$ cat src/rtl/cpu_ctrl_pkg.sv
// Shared constants and types for the 8-bit CPU control sequencer:
// control-bit positions, opcodes, T-state sizing and the control word type.
package cpu_ctrl_pkg;

    localparam int unsigned CW_W = 15;

    localparam int unsigned B_HLT = 0;
    localparam int unsigned B_MI  = 1;
    localparam int unsigned B_RI  = 2;
    localparam int unsigned B_RO  = 3;
    localparam int unsigned B_IO  = 4;
    localparam int unsigned B_II  = 5;
    localparam int unsigned B_AI  = 6;
    localparam int unsigned B_AO  = 7;
    localparam int unsigned B_EO  = 8;
    localparam int unsigned B_SU  = 9;
    localparam int unsigned B_BI  = 10;
    localparam int unsigned B_OI  = 11;
    localparam int unsigned B_CE  = 12;
    localparam int unsigned B_CO  = 13;
    localparam int unsigned B_J   = 14;

    localparam int unsigned STEP_W = 3;
    localparam logic [STEP_W-1:0] MAX_STEP = 3'd4;

    typedef logic [CW_W-1:0] ctrl_word_t;

    localparam logic [3:0] OP_NOP = 4'h0;
    localparam logic [3:0] OP_LDA = 4'h1;
    localparam logic [3:0] OP_ADD = 4'h2;
    localparam logic [3:0] OP_SUB = 4'h3;
    localparam logic [3:0] OP_STA = 4'h4;
    localparam logic [3:0] OP_LDI = 4'h5;
    localparam logic [3:0] OP_JMP = 4'h6;
    localparam logic [3:0] OP_JC  = 4'h7;
    localparam logic [3:0] OP_JZ  = 4'h8;
    localparam logic [3:0] OP_OUT = 4'hE;
    localparam logic [3:0] OP_HLT = 4'hF;

    typedef enum logic {
        SEQ_RUN,
        SEQ_HALTED
    } seq_state_t;

    function automatic ctrl_word_t cbit(input int unsigned idx);
        return ctrl_word_t'(1) << idx;
    endfunction

endpackage

$ cat src/rtl/control_rom.sv
// Combinational microcode: control word and last-step flag for a given
// opcode, T-state and ALU flags.
module control_rom
    import cpu_ctrl_pkg::*;
(
    input  logic [3:0]        opcode,
    input  logic [STEP_W-1:0] step,
    input  logic              carry,
    input  logic              zero,
    output ctrl_word_t        word,
    output logic              last
);

    ctrl_word_t        ex2, ex3, ex4;
    logic [STEP_W-1:0] len;

    always_comb begin
        ex2 = '0;
        ex3 = '0;
        ex4 = '0;
        case (opcode)
            OP_LDA: begin
                ex2 = cbit(B_MI) | cbit(B_IO);
                ex3 = cbit(B_RO) | cbit(B_AI);
            end
            OP_ADD, OP_SUB: begin
                ex2 = cbit(B_MI) | cbit(B_IO);
                ex3 = cbit(B_RO) | cbit(B_BI);
                ex4 = cbit(B_AI) | cbit(B_EO) | ((opcode == OP_SUB) ? cbit(B_SU) : '0);
            end
            OP_STA: begin
                ex2 = cbit(B_MI) | cbit(B_IO);
                ex3 = cbit(B_AO) | cbit(B_RI);
            end
            OP_LDI: ex2 = cbit(B_IO) | cbit(B_AI);
            OP_JMP: ex2 = cbit(B_IO) | cbit(B_J);
            OP_JC:  ex2 = carry ? (cbit(B_IO) | cbit(B_J)) : '0;
            OP_JZ:  ex2 = zero  ? (cbit(B_IO) | cbit(B_J)) : '0;
            OP_OUT: ex2 = cbit(B_AO) | cbit(B_OI);
            OP_HLT: ex2 = cbit(B_HLT);
            default: ;
        endcase

        // Length ends at the last non-empty execute step, never shorter than fetch.
        if (ex4 != '0)      len = 3'd5;
        else if (ex3 != '0) len = 3'd4;
        else if (ex2 != '0) len = 3'd3;
        else                len = 3'd2;

        case (step)
            3'd0:    word = cbit(B_CO) | cbit(B_MI);
            3'd1:    word = cbit(B_RO) | cbit(B_II) | cbit(B_CE);
            3'd2:    word = ex2;
            3'd3:    word = ex3;
            3'd4:    word = ex4;
            default: word = '0;
        endcase

        // >= rather than == so any step past the end still wraps to T0.
        last = (step >= len - 3'd1) || (step >= MAX_STEP);
    end

endmodule

$ cat src/rtl/control_sequencer.sv
// T-state counter and RUN/HALTED control for the 8-bit CPU; emits the
// per-cycle control word decoded by control_rom.
module control_sequencer
    import cpu_ctrl_pkg::*;
(
    input  logic              clk,
    input  logic              rst_n,
    input  logic [3:0]        opcode,
    input  logic              carry_flag,
    input  logic              zero_flag,
    output logic [CW_W-1:0]   control_signals,
    output logic [STEP_W-1:0] step,
    output logic              instr_last,
    output logic              halted
);

    seq_state_t        state_q;
    logic [STEP_W-1:0] step_q, step_d;
    ctrl_word_t        rom_word;
    logic              rom_last;

    control_rom u_rom (
        .opcode (opcode),
        .step   (step_q),
        .carry  (carry_flag),
        .zero   (zero_flag),
        .word   (rom_word),
        .last   (rom_last)
    );

    always_comb begin
        step_d = rom_last ? '0 : step_q + 3'd1;
    end

    always_ff @(posedge clk or negedge rst_n) begin
        if (!rst_n) begin
            state_q <= SEQ_RUN;
            step_q  <= '0;
        end else begin
            case (state_q)
                SEQ_RUN: begin
                    step_q <= step_d;
                    if (opcode == OP_HLT && step_q == 3'd2)
                        state_q <= SEQ_HALTED;
                end
                SEQ_HALTED: step_q <= '0;
                default: begin
                    state_q <= SEQ_RUN;
                    step_q  <= '0;
                end
            endcase
        end
    end

    // Reset forcing is combinational so the bus is released the instant rst_n drops.
    always_comb begin
        if (!rst_n)                    control_signals = '0;
        else if (state_q == SEQ_HALTED) control_signals = cbit(B_HLT);
        else                           control_signals = rom_word;
    end

    assign step       = step_q;
    assign halted     = (state_q == SEQ_HALTED);
    assign instr_last = rst_n && (state_q == SEQ_RUN) && rom_last;

    logic [4:0] drivers;
    assign drivers = {control_signals[B_RO], control_signals[B_IO], control_signals[B_AO],
                      control_signals[B_EO], control_signals[B_CO]};

    a_one_driver: assert property (@(posedge clk) disable iff (!rst_n) $onehot0(drivers));

endmodule

$ cat config.mk
export PLATFORM = asap7
export DESIGN_NAME = control_sequencer
export DESIGN_NICKNAME = d
export VERILOG_FILES = /design/src/rtl/cpu_ctrl_pkg.sv /design/src/rtl/control_rom.sv /design/src/rtl/control_sequencer.sv
export SDC_FILE = /design/constraint.sdc
export NUM_CORES = 1
export LEC_CHECK = 0
export ABC_AREA = 1
export BUFFER_PORTS_ARGS = -buffer_cell BUFx3_ASAP7_75t_R
export CAP_MARGIN = 20
export CORE_UTILIZATION = 49
export CORNER = WC
export CTS_CLUSTER_SIZE = 8
export DETAILED_ROUTE_END_ITERATION = 16
export GPL_TIMING_DRIVEN = 0
export PLACE_DENSITY_LB_ADDON = 0.05
export SLEW_MARGIN = 20
export SYNTH_ARGS = -nofsm -noshare
export SYNTH_HDL_FRONTEND = slang
export SYNTH_SLANG_ARGS = --single-unit
$ cat constraint.sdc
# times in ps, capacitances in fF
create_clock -name clk -period 360 [get_ports clk]
set_input_delay 18 -clock clk [delete_from_list [all_inputs] [get_ports clk]]
set_output_delay 18 -clock clk [all_outputs]
set_load 2 [all_outputs]
* Word-level counts from Yosys, hierarchy flattened
Index checks and enable logic that the tools add are counted.
Storage, ports and cells: bits in registers 4, bits in latches 0, RAM bits 0, ROM bits 0, input port bits 8, output and inout port bits 20, memories kept 0
Operators by class: add/sub/neg operators 2, multiply operators 0, divide/modulo/power cells 0, magnitude comparators 2, equal/unequal tests 14, shifts and indexed selects 0, mux-type cells 16, bitwise operators 1, reductions and logical operators 10
Operators by type and width (number):
- $pmux 15 s7 | 1
- $mux 15 | 5
- $pmux 15 s5 | 1
- $reduce_bool 15->1 | 3
- $pmux 11 s3 | 1
- $eq 4x3->1 const B | 4
- $eq 4x4->1 const B | 3
- $mux 10 | 1
- $mux 3 | 3
- $eq 4x2->1 const B | 2
- $eq 3x2->1 const B | 2
- $pmux 3 s2 | 1
- $eq 4x1->1 const B | 1
- $reduce_or 4->1 | 1
- $add 3x1->3 const B | 1
- $eq 3x1->1 const B | 1
- $eq 3x3->1 const B | 1
- $ge 3x3->1 | 1
- $ge 3x3->1 const B | 1
- $logic_and 1x1->1 | 3
- $logic_not 3->1 | 1
- $mux 1 | 3
- $sub 3x1->3 const B | 1
- $reduce_or 2->1 | 1
- 2 further kinds | 2

* Longest topological paths before layout
Gate-level depths: netlist of the first run.
depth after elaboration 12, depth in mapped cells 8, depth with buffers taken out 7

* By module
Synthesis of the first run repeated with hierarchy kept, for this count alone.
Second synthesis, totals: cell total of the unflattened synthesis 90, area total of the unflattened synthesis 9.667 µm²
By module, submodules not included:
- control_sequencer | instances 1, cells an instance 40, area an instance 4.855 µm²
- control_rom | instances 1, cells an instance 50, area an instance 4.811 µm²

* Worst setup path after synthesis of the first run
Ideal clock, no wire load.
path type register to output, start register step_q[1] (netlist: step[1]), end output control_signals[7], data arrival time 311.9 ps, required time 342.0 ps, path slack 30.1 ps, stages on the path, launching flop included 7, buffers on the path 0, path through DFFASRHQNx1 > INVx5 > AND3x2 > INVx2 > NOR2x1 > AND3x4 > OR2x6
On the way: cells in the longest elaborated chain, start to end 4, elaborated cells between the ends (all ways) 8
Ends and longest elaborated chain:
- start, declared | RTL line control_sequencer.sv:18 | logic [STEP_W-1:0] step_q, step_d;
- start signal, assigned | RTL line control_sequencer.sv:42 | step_q <= step_d;
- $eq 3x3->1 (tied with other cells) | RTL line control_rom.sv:50 | case (step)
- $pmux 15 s5 (*) | RTL line control_rom.sv:50
- $mux 15 (*) | RTL line control_sequencer.sv:58 | else if (state_q == SEQ_HALTED) control_signals = cbit(B_HLT);
- $mux 15 (*) | RTL line control_sequencer.sv:57 | if (!rst_n) control_signals = '0;
- end, declared | RTL line control_sequencer.sv:11 | output logic [CW_W-1:0] control_signals,
Mark *: on every way between the ends. The rest lies on a longest branch, timed or not.

* Worst setup path in the final report of the first run
start register step_q[0] (netlist: step[0]), end output instr_last
On the way: cells in the longest elaborated chain, start to end 3, elaborated cells between the ends (all ways) 4
Ends and longest elaborated chain:
- $ge 3x3->1 | RTL line control_rom.sv:60 | last = (step >= len - 3'd1) || (step >= MAX_STEP);
- $logic_or 1x1->1 (*) | RTL line control_rom.sv:60
- $logic_and 1x1->1 (*) | RTL line control_sequencer.sv:64 | assign instr_last = rst_n && (state_q == SEQ_RUN) && rom_last;
- end, declared | RTL line control_sequencer.sv:13 | output logic instr_last,
Marks and branches as above.

==> metrics.txt, run 1 <==
Req. time, crit path 342 ps; TritonCTS Sinks 4; P&R area growth vs syn 65.7%; Final Setup Violations 9; io pins 28; fin area 15.1 sq um; slew at the pin closest to its max-slew limit 61.9 ps; status finished with violations; total grt overflow 0; Power Dens Cells 8090 nW/um^2; cell count after synthesis 83; Max Root-Sink Buffers 2; Root Driver BUFx2; pin count of the biggest net entering global routing 11; max_cap viols 0; RSZ-0062 raised after global routing true; H-tree Lvls 1; mapped cell area 9.10 sq um; Post-DRT Antenna Nets 0; WL/cell 1.44 um; DP Area between 10 and 15 sq um; Synth Warn # 1; vias in the first global route 831; core box area 17.3 sq um; post-synthesis cell type count 29; synthesized flop and latch total 4; Setup Slack @ Placement 2.72 ps; Iteration-0 DRC Markers 23; die span in x 6.31 um; Die ar. 39.8 sq um; CTS tree done; fmax 2.60 GHz; vias post-DR 871; DRT Pass-1 Iters 2; Avg Synthesized Cell Area between 0.1 and 0.15 sq um; failing checks setup timing; number of buffers created by CTS 3; Setup CP Type flop to primary output; final hold violation count 0; period utilization 107%; first-pass GRT wire length 352 um; die height 6.31 um; gpl congestion approximately 0.49; DRC violations left 0; gr usage total 6.58%; Clock Skew 3.04 ps; critical path fanouts, max 6; vias per std cell 5.34; Port Buffers 26; Seq/Total Area, Yosys 16.7%; CP Launch Type flop; Slew headroom about four fifths; Rows 15; Detailed Route WL 235 um; CP arrival 367 ps; Setup WS post-layout -24.6 ps; nets@finish 143; Detail Placement HPWL 145 um; final slew viol count 0; min Tclk post-route 385 ps; CP Capture Type primary output; CTS clk-pin slew, worst paths approximately 16 ps; FF-to-FF setup slack 46 ps; Initial Utilization between 50% and 60%; Min-Delay Path Class input pin to flop; layout cell share with drive strength beyond 1 a little under two thirds; Leakage Power 253 nW; most frequent cells in the layout 23 x BUFx3, 18 x BUFx2, 11 x BUFx6f, 9 x NAND2x1, 8 x AND2x2; worst skew pair latency approximately 51 ps; Peak VDD IR around 4200 uV; number of diodes 0; most common cell after layout, fill and taps aside BUFx3
-- metal layers --
| metal | global-route usage, % | routed length [um] | part of all wire, % | vias to the layer above |
|---|---|---|---|---|
| M1 | - | - | - | 358 |
| M2 | 14.9 | 82 | 35 | 448 |
| M3 | 11.8 | 116 | 49 | 57 |
| M4 | 4.12 | 30 | 13 | 8 |
| M5 | 1.58 | 6 | 2.6 | 0 |
| M6 | 0 | 0 | 0 | 0 |
| M7 | 0 | 0 | 0 | - |
-- per-stage QoR --
stage	cells	TNS (ps)	util, %	power, mW	hold slack [ps]
3_3_place_gp	142	0	71.6	0.0858	14.3
6_report	163	-127	87.3	0.122	14.5
4_1_cts	160	-64.5	83.6	0.113	15.1
3_5_place_dp	142	0	71.6	0.0860	14.5
2_1_floorplan	86	0	-	0.0676	-10.2
5_1_grt	163	-203	87.3	0.126	15.2
-- cell usage after synthesis (all sizes together) --
library cell | number | share of area, %
AND2 | 11 | 11
AND3 | 10 | 13
AND4 | 1 | 1.1
AND5 | 1 | 1.3
AO21 | 1 | 1.1
AOI21 | 3 | 3.8
BUF | 5 | 5.1
DFFASRHQN | 4 | 17
INV | 13 | 7.7
NAND2 | 9 | 8.7
NAND3 | 2 | 3.5
NOR2 | 10 | 10
NOR3 | 2 | 3.5
OA21 | 2 | 2.2
OA211 | 1 | 1.3
OA31 | 1 | 2.4
OAI21 | 1 | 1.3
OR2 | 3 | 3.8
OR3 | 2 | 1.9
TIEHI | 1 | 0.48
-- critical path, cell delays in order (launching register included) --
cell	delay (ps)
DFFASRHQNx1	86
BUFx3	44
BUFx6f	30
AOI21x1	29
AOI21x1	29
OAI21x1	28
INVx1	20
AOI21x1	19
BUFx3	30
-- what timing repair did --
item / 4_1_cts / 5_1_grt
hold buffers: 2 / 0
setup endpoints to repair: 11 / 11
setup buffers: 13 / 4
hold endpoints to repair: 4 / 0
pin swaps: 9 / 6
gates resized for setup: 20 / 7
-- power breakdown --
part / total, mW / switching (mW) / internal, mW
sequential: 0.0154 / 0.00155 / 0.0138
combinational: 0.0959 / 0.0444 / 0.0513
clock: 0.0106 / 0.00411 / 0.00652
total: 0.122 / 0.0501 / 0.0716
-- path summary, 6_finish.rpt --
kind / startpoint / endpoint / cells after the start
worst max-delay path: step[0]$_DFF_PN0_ / instr_last / 8
worst min-delay path: opcode[0] / halted$_DFF_PN0_ / 2
worst max register to register: step[0]$_DFF_PN0_ / step[1]$_DFF_PN0_ / 7
worst min register to register: halted$_DFF_PN0_ / step[2]$_DFF_PN0_ / 2
max in group asynchronous: rst_n / step[2]$_DFF_PN0_ / 3
min in group asynchronous: rst_n / step[1]$_DFF_PN0_ / 3
-- flip-flops by register name, summed over array words and instances, names as in the netlist --
register and flops:
halted 1, step 3
-- cell families (layout without fill, tap and decap cells) --
kind of cell	count (synthesis)	count (layout)	synth area share, %
other cells	1	4	0.481
simple gates	51	51	57.9
buf+inv	18	65	12.8
compound gates	9	9	12.2
flops	4	4	16.7
-- final cells by class --
type / instances / area, sq um
multi-input combinational: 60 / 6.82
clock buffer: 3 / 0.219
tie: 4 / 0.175
tap: 30 / 0.875
inverter: 13 / 0.758
timing repair buffer: 45 / 4.32
sequential: 4 / 1.52
buffer: 4 / 0.394
fill: 76 / 2.20
Power figures use the tool's default switching activity.
==> run 2, diff against run 1 <==
--- a/config.mk
+++ b/config.mk
@@ -8,7 +8,9 @@
 export ABC_AREA = 1
 export BUFFER_PORTS_ARGS = -buffer_cell BUFx3_ASAP7_75t_R
 export CAP_MARGIN = 20
-export CORE_UTILIZATION = 49
+export CELL_PAD_IN_SITES_DETAIL_PLACEMENT = 0
+export CELL_PAD_IN_SITES_GLOBAL_PLACEMENT = 1
+export CORE_UTILIZATION = 36
 export CORNER = WC
 export CTS_CLUSTER_SIZE = 8
 export DETAILED_ROUTE_END_ITERATION = 16
==> run 2 against run 1 <==
Effect of this change: the flow still finishes with violations (setup timing); count of clock-buffer cells in the layout unchanged; worst hold slack lost 1.3 ps; clock power barely moved; die area is 24% higher; sequential power is essentially flat.
==> metrics.txt, run 2 (synthesis results as in run 1) <==
status finished with violations (unchanged); failing checks setup timing (unchanged); P&R area growth vs syn 64.1% (was 65.7%); TNS Setup -57.2 ps (was -127 ps); number of buffers created by CTS 3 (unchanged); Max Root-Sink Buffers 2 (unchanged); Detail Placement HPWL 155 um (was 145 um); fmax 2.68 GHz (was 2.60 GHz); Min-Delay Path Class input pin to flop (unchanged); most frequent cells in the layout 25 x BUFx3, 15 x BUFx2, 9 x BUFx6f, 9 x NAND2x1, 8 x AND2x2 (was 23 x BUFx3, 18 x BUFx2, 11 x BUFx6f, 9 x NAND2x1, 8 x AND2x2); CP Capture Type primary output (unchanged); CP Launch Type flop (unchanged); Detailed Route WL 202 um (was 235 um); WL/cell 1.22 um (was 1.44 um); Leakage Power 241 nW (was 253 nW); RSZ-0062 raised after global routing true (unchanged); Req. time, crit path 342 ps (about the same); Post-DRT Antenna Nets 0 (unchanged); vias per std cell 5.14 (was 5.34); Power Dens Cells 8020 nW/um^2 (was 8090 nW/um^2); first-pass GRT wire length 352 um (unchanged); DRC violations left 0 (unchanged); vias post-DR 854 (was 871); die height 7.03 um (was 6.31 um); Setup Slack @ Placement 1.69 ps (was 2.72 ps); Die ar. 49.4 sq um (was 39.8 sq um); nets@finish 140 (was 143); max_cap viols 0 (unchanged); Port Buffers 26 (unchanged); most common cell after layout, fill and taps aside BUFx3 (unchanged); Clock Skew 1.90 ps (was 3.04 ps); Final Setup Violations 6 (was 9); io pins 28 (unchanged); worst skew pair latency 50 ps (was 51 ps); Setup CP Type flop to primary output (unchanged); period utilization 104% (was 107%); Setup WS post-layout -12.8 ps (was -24.6 ps); CTS clk-pin slew, worst paths 14 ps (was 16 ps); CP arrival 355 ps (was 367 ps); Peak VDD IR 5390 uV (was 4180 uV); DRT Pass-1 Iters 1 (was 2); gpl congestion 0.472 (was 0.495); slew at the pin closest to its max-slew limit 61.4 ps (was 61.9 ps); vias in the first global route 842 (was 831); die span in x 7.03 um (was 6.31 um); Slew headroom 80.8% (was 80.7%); final hold violation count 0 (unchanged); gr usage total 5.35% (was 6.58%); final slew viol count 0 (unchanged); TritonCTS Sinks 4 (unchanged); Rows 18 (was 15); core box area 24.1 sq um (was 17.3 sq um); Iteration-0 DRC Markers 0 (was 23); total grt overflow 0 (unchanged); layout cell share with drive strength beyond 1 63.1% (was 63.9%); pin count of the biggest net entering global routing 11 (unchanged); Root Driver BUFx2 (unchanged); CTS tree done (unchanged); H-tree Lvls 1 (unchanged); Final Power 0.120 mW (was 0.122 mW); number of diodes 0 (unchanged); Initial Utilization 37.7% (was 52.7%); Largest register FFs 3 (unchanged); min Tclk post-route 373 ps (was 385 ps); critical path fanouts, max 4 (was 6)
[run 2: report_power, final]
group	leakage, nW	switching [mW]	internal (mW)
clock network	2.83	0.00381	0.00651
registers	8.51	0.00165	0.0138
logic	230	0.0423	0.0513
total	241	0.0478	0.0716
[run 2: layer usage]
layer | vias up | wire (um) | track usage, % | part of all wire, %
M7 | - | 0 | 0 | 0
M6 | 0 | 0 | 0 | 0
M5 | 0 | 8 | 1.21 | 4.0
M4 | 11 | 18 | 2.78 | 8.9
M3 | 42 | 92 | 10.9 | 46
M2 | 449 | 83 | 11.2 | 41
M1 | 352 | - | - | -
[run 2: final timing paths]
check | from | cells after the start | slack, ps | to
max | step[1]$_DFF_PN0_ | 8 | -13 | control_signals[7]
min | opcode[0] | 2 | 13 | halted$_DFF_PN0_
max reg2reg | step[0]$_DFF_PN0_ | 7 | 63 | step[1]$_DFF_PN0_
min reg2reg | halted$_DFF_PN0_ | 2 | 149 | step[2]$_DFF_PN0_
max in group asynchronous | rst_n | 3 | 324 | halted$_DFF_PN0_
min in group asynchronous | rst_n | 3 | 17 | step[1]$_DFF_PN0_
[run 2: what timing repair did]
| item | CTS | global route |
|---|---|---|
| endpoints found under the hold margin | 4 | 0 |
| gates resized for setup | 21 | 3 |
| pin swaps | 7 | 4 |
| setup endpoints to repair | 11 | 9 |
| hold buffers | 2 | 0 |
| setup buffers | 13 | 2 |
[run 2: through the flow]
| step | instances | util [%] | hold WS (ps) | cell area [sq um] |
|---|---|---|---|---|
| final | 166 | 61.8 | 13.2 | 14.9 |
| after global routing | 166 | 61.8 | 12.7 | 14.9 |
| after CTS | 165 | 61.0 | 14.3 | 14.7 |
| after detailed placement | 148 | 52.0 | 14.7 | 12.6 |
| after global placement | 148 | 52.0 | 14.4 | 12.6 |
| after floorplan | 86 | - | -10.2 | 9.23 |
[run 2: final cells by class]
class                   count  area, sq um
well taps                  36         1.05
clock buffers               3        0.219
inverters                  13        0.773
flip-flops and latches      4         1.52
repair buffers             42         3.92
fillers                   160         9.21
tie cells                   4        0.175
multi-input cells          60         6.82
plain buffers               4        0.452
[run 2: worst max-delay path, cell delays in order (launching register included)]
cell and delay [ps]:
DFFASRHQNx1 84, BUFx6f 35, INVx5 10, AND3x4 40, INVx4 13, NOR2x2 17, AND3x4 40, OR2x6 39
BUFx6f 26
==> run 3, diff against run 2 <==
--- a/config.mk
+++ b/config.mk
@@ -5,12 +5,11 @@
 export SDC_FILE = /design/constraint.sdc
 export NUM_CORES = 1
 export LEC_CHECK = 0
-export ABC_AREA = 1
 export BUFFER_PORTS_ARGS = -buffer_cell BUFx3_ASAP7_75t_R
 export CAP_MARGIN = 20
 export CELL_PAD_IN_SITES_DETAIL_PLACEMENT = 0
 export CELL_PAD_IN_SITES_GLOBAL_PLACEMENT = 1
-export CORE_UTILIZATION = 36
+export CORE_UTILIZATION = 37
 export CORNER = WC
 export CTS_CLUSTER_SIZE = 8
 export DETAILED_ROUTE_END_ITERATION = 16
==> constraint.sdc (replaced) <==
# times in ps, capacitances in fF
create_clock -name clk -period 410 [get_ports clk]
set_input_delay 20.5 -clock clk [delete_from_list [all_inputs] [get_ports clk]]
set_output_delay 20.5 -clock clk [all_outputs]
set_load 2 [all_outputs]
==> run 3 against run 2 <==
Effect of this change: the flow now finishes without violations; count of clock-buffer cells in the layout stayed put; combinational power is 25% lower; sequential power is 6% lower; critical path depth is 1 lower; synthesized cell count stayed put; via count is 4.9% higher; first-iteration DRC count is 14 higher; die area is 2.7% higher; core utilization is 5.1 points lower; sequential cell count stayed put; clock skew is 0.13 ps lower; synthesized area is 6.7% higher; critical path type unchanged; largest power group unchanged; highest routed layer unchanged.
==> metrics.txt, run 3 <==
status completed (was finished with violations); top cell type's share of synthesized area 15.6% (was 16.7%); Port Buffers 25 (was 26); H-tree Lvls 1 (unchanged); critical path fanouts, max 6 (was 4); slowest cell on the critical path DFFASRHQNx1 (unchanged); Setup CP Type flop to primary output (unchanged); Initial Utilization 39.4% (was 37.7%); Worst path most repeated cell BUFx6f; RSZ-0062 raised after global routing true (unchanged); pin count of the biggest net entering global routing 11 (unchanged); Power Dens Cells 6750 nW/um^2 (was 8020 nW/um^2); Post-DRT Antenna Nets 0 (unchanged); fmax 2.48 GHz; Setup Slack @ Placement 39.5 ps (was 1.69 ps); post-CTS resize count 0 (was 21); # placed instances 147 (was 148); total grt overflow 0 (unchanged); Rows 18 (unchanged); M4 Wirelength 23 um (was 18 um); FF-to-FF setup slack 99 ps (was 63 ps); DRC violations left 0 (unchanged); Detail Placement HPWL 174 um (was 155 um); R2R Path Start step[1]$_DFF_PN0_ (was step[0]$_DFF_PN0_); CP endpoint control_signals[6] (was control_signals[7]); Setup WS post-layout 7.47 ps (was -12.8 ps); slew at the pin closest to its max-slew limit 82.6 ps (was 61.4 ps); Max Root-Sink Buffers 2 (unchanged); M3 wire length 102 um (was 92 um); Die ar. 50.7 sq um (was 49.4 sq um); nets@finish 133 (was 140); CP Launch Type flop (unchanged); vias post-DR 896 (was 854); fraction of registers with async set/reset 100% (unchanged); Final Setup Violations 0 (was 6); Root Driver BUFx2 (unchanged); Synth Warn # 1 (unchanged); CTS clk-pin slew, worst paths 15 ps (was 14 ps); die height 7.12 um (was 7.03 um); top-count cell post-synth INVx1 (was AND2x2); Leakage Power 208 nW (was 241 nW); gpl congestion 0.501 (was 0.472); post-synthesis cell type count 36 (was 29); Req. time, crit path 390 ps (was 342 ps); period utilization a little over nine tenths; cells on worst reg2reg path 7 (unchanged); Critical Path, Cell by Cell BUFx6f > AND2x2 > AND4x2 > AO21x1 > OA211x2 > BUFx6f > BUFx3 (was BUFx6f > INVx5 > AND3x4 > INVx4 > NOR2x2 > AND3x4 > OR2x6 > BUFx6f); most instantiated cells after synthesis 9 x INVx1, 7 x AND2x2, 7 x AND3x1, 6 x BUFx6f (was 10 x AND2x2, 9 x NAND2x1, 9 x NOR2x1, 7 x INVx1, 6 x AND3x1); number of diodes 0 (unchanged); cell count after synthesis 83 (unchanged); Peak VDD IR 3740 uV (was 5390 uV); DRT M2 WL 87 um (was 83 um); Non-Filler Instances 159 (was 166); Min-Delay Path Class input pin to asynchronous set/reset pin (was input pin to flop); Clock Skew 1.77 ps (was 1.90 ps); Avg Synthesized Cell Area 0.117 sq um (was 0.110 sq um); CP arrival 382 ps (was 355 ps); io pins 28 (unchanged); worst skew pair latency 50 ps (about the same); Seq/Total Area, Yosys 15.6% (was 16.7%); number of buffers created by CTS 3 (unchanged); die span in x 7.12 um (was 7.03 um); CTS tree done (unchanged); core box area 24.7 sq um (was 24.1 sq um); RR Endpoint step[1]$_DFF_PN0_ (unchanged); vias per std cell 5.64 (was 5.14); top_reg_cell synth DFFASRHQNx1 (unchanged); first-pass GRT wire length 376 um (was 352 um); Slowest Stage Delay on Critical Path 90 ps (was 84 ps); mapped cell area 9.71 sq um (was 9.10 sq um); gr usage total 5.77% (was 5.35%); layout cell share with drive strength beyond 1 61.0% (was 63.1%); Top Family by Delay on Critical Path buffers and inverters (was simple AND/OR/NAND/NOR gates); dominant cells by area after synthesis DFFASRHQNx1 16%, BUFx6f 9.0%, AND2x2 6.3%, AND3x1 6.3%, AND4x1 4.2% (was DFFASRHQNx1 17%, AND2x2 9.6%, NAND2x1 8.7%, NOR2x1 8.7%, AND3x1 5.8%); Max Used Layer M5 (unchanged); WP depth 7 (was 8); vias in the first global route 861 (was 842); CP Capture Type primary output (unchanged); start point of the critical path step[1]$_DFF_PN0_ (unchanged); DRT Pass-1 Iters 2 (was 1); max_cap viols 0 (unchanged); P&R area growth vs syn 44.1% (was 64.1%); final slew viol count 0 (unchanged); min Tclk post-route about 400 ps; Iteration-0 DRC Markers 14 (was 0); most common cell after layout, fill and taps aside BUFx3 (unchanged); TritonCTS Sinks 4 (unchanged); fin area 14.0 sq um (was 14.9 sq um); Detailed Route WL 219 um (was 202 um); final hold violation count 0 (unchanged); WL/cell 1.38 um (was 1.22 um); Synth area leader DFFASRHQNx1 (unchanged); most frequent cells in the layout 29 x BUFx3, 10 x BUFx2, 9 x INVx1, 7 x AND2x2, 7 x AND3x1 (was 25 x BUFx3, 15 x BUFx2, 9 x BUFx6f, 9 x NAND2x1, 8 x AND2x2); DP Area 13.1 sq um (was 12.6 sq um); Slew headroom 74.2% (was 80.8%); Largest register FFs 3 (unchanged); WP buf/inv 3 (was 4); synthesized flop and latch total 4 (unchanged)
run 3: changes by cell type after synthesis, moves of 4 or more:
cell / delta
AO21x1: +4
NOR2x1: -6
NAND2x1: -5
BUFx6f: +5
run 3: cell families after synthesis:
logic type | count (synthesis) | synth area share, %
AOI/OAI and AO/OA | 16 | 22.1
and+or+nand+nor | 37 | 39.2
buffers and inverters | 23 | 19.4
xor gates and xnor gates | 2 | 3.30
DFF | 4 | 15.6
other | 1 | 0.450
run 3: worst min path at each step:
stage | from | to | slack (ps) | cells past startpoint
floorplan | rst_n | halted$_DFF_PN0_ | -8 | 0
global placement | rst_n | step[1]$_DFF_PN0_ | 16 | 1
detailed placement | rst_n | step[1]$_DFF_PN0_ | 17 | 1
CTS | rst_n | step[1]$_DFF_PN0_ | 16 | 3
global route | rst_n | step[0]$_DFF_PN0_ | 19 | 3
finish | rst_n | step[1]$_DFF_PN0_ | 17 | 3
run 3: timing repair:
action                                  in CTS  in global routing
hold endpoints to repair                     4                  0
cloned                                       0                  0
setup buffers                                2                  5
pin swaps                                    0                  2
hold buffers                                 2                  0
endpoints found under the setup margin       2                  3
run 3: cell type report:
cell class / instances / area, sq um
tie cells: 4 / 0.175
repair buffers: 34 / 2.89
fillers: 166 / 10.7
plain buffers: 8 / 1.04
clock buffers: 3 / 0.219
well taps: 36 / 1.05
inverters: 15 / 0.846
multi-input cells: 55 / 6.27
flip-flops and latches: 4 / 1.52
run 3: where the power goes:
| part | switching (mW) | internal, mW | total, mW | leakage [nW] |
|---|---|---|---|---|
| Combinational | 0.0339 | 0.0365 | 0.0705 | 197 |
| Clock | 0.00363 | 0.00572 | 0.00935 | 2.83 |
| Sequential | 0.00255 | 0.0121 | 0.0146 | 8.46 |
| Total | 0.0400 | 0.0542 | 0.0945 | 208 |
run 3: tightest hold or removal path, cell delays in order:
cell   delay, ps
BUFx2         19
BUFx3         27
BUFx2         36
run 3: metrics by stage:
stage / setup TNS, ps / util (%) / total power [mW] / hold slack, ps
after floorplan: 0 / - / 0.0598 / -7.75
after detailed placement: 0 / 53.0 / 0.0770 / 16.5
after global routing: -3.64 / 56.7 / 0.0987 / 18.5
after CTS: 0 / 55.2 / 0.0899 / 16.0
final: 0 / 56.7 / 0.0945 / 16.5
after global placement: 0 / 53.0 / 0.0768 / 16.0
run 3: routing by layer:
layer / vias up / GRT usage, %
M7: - / 0
M6: 0 / 0
M5: 0 / 1.62
M4: 12 / 2.84
M3: 51 / 10.9
M2: 469 / 12.7
M1: 364 / -
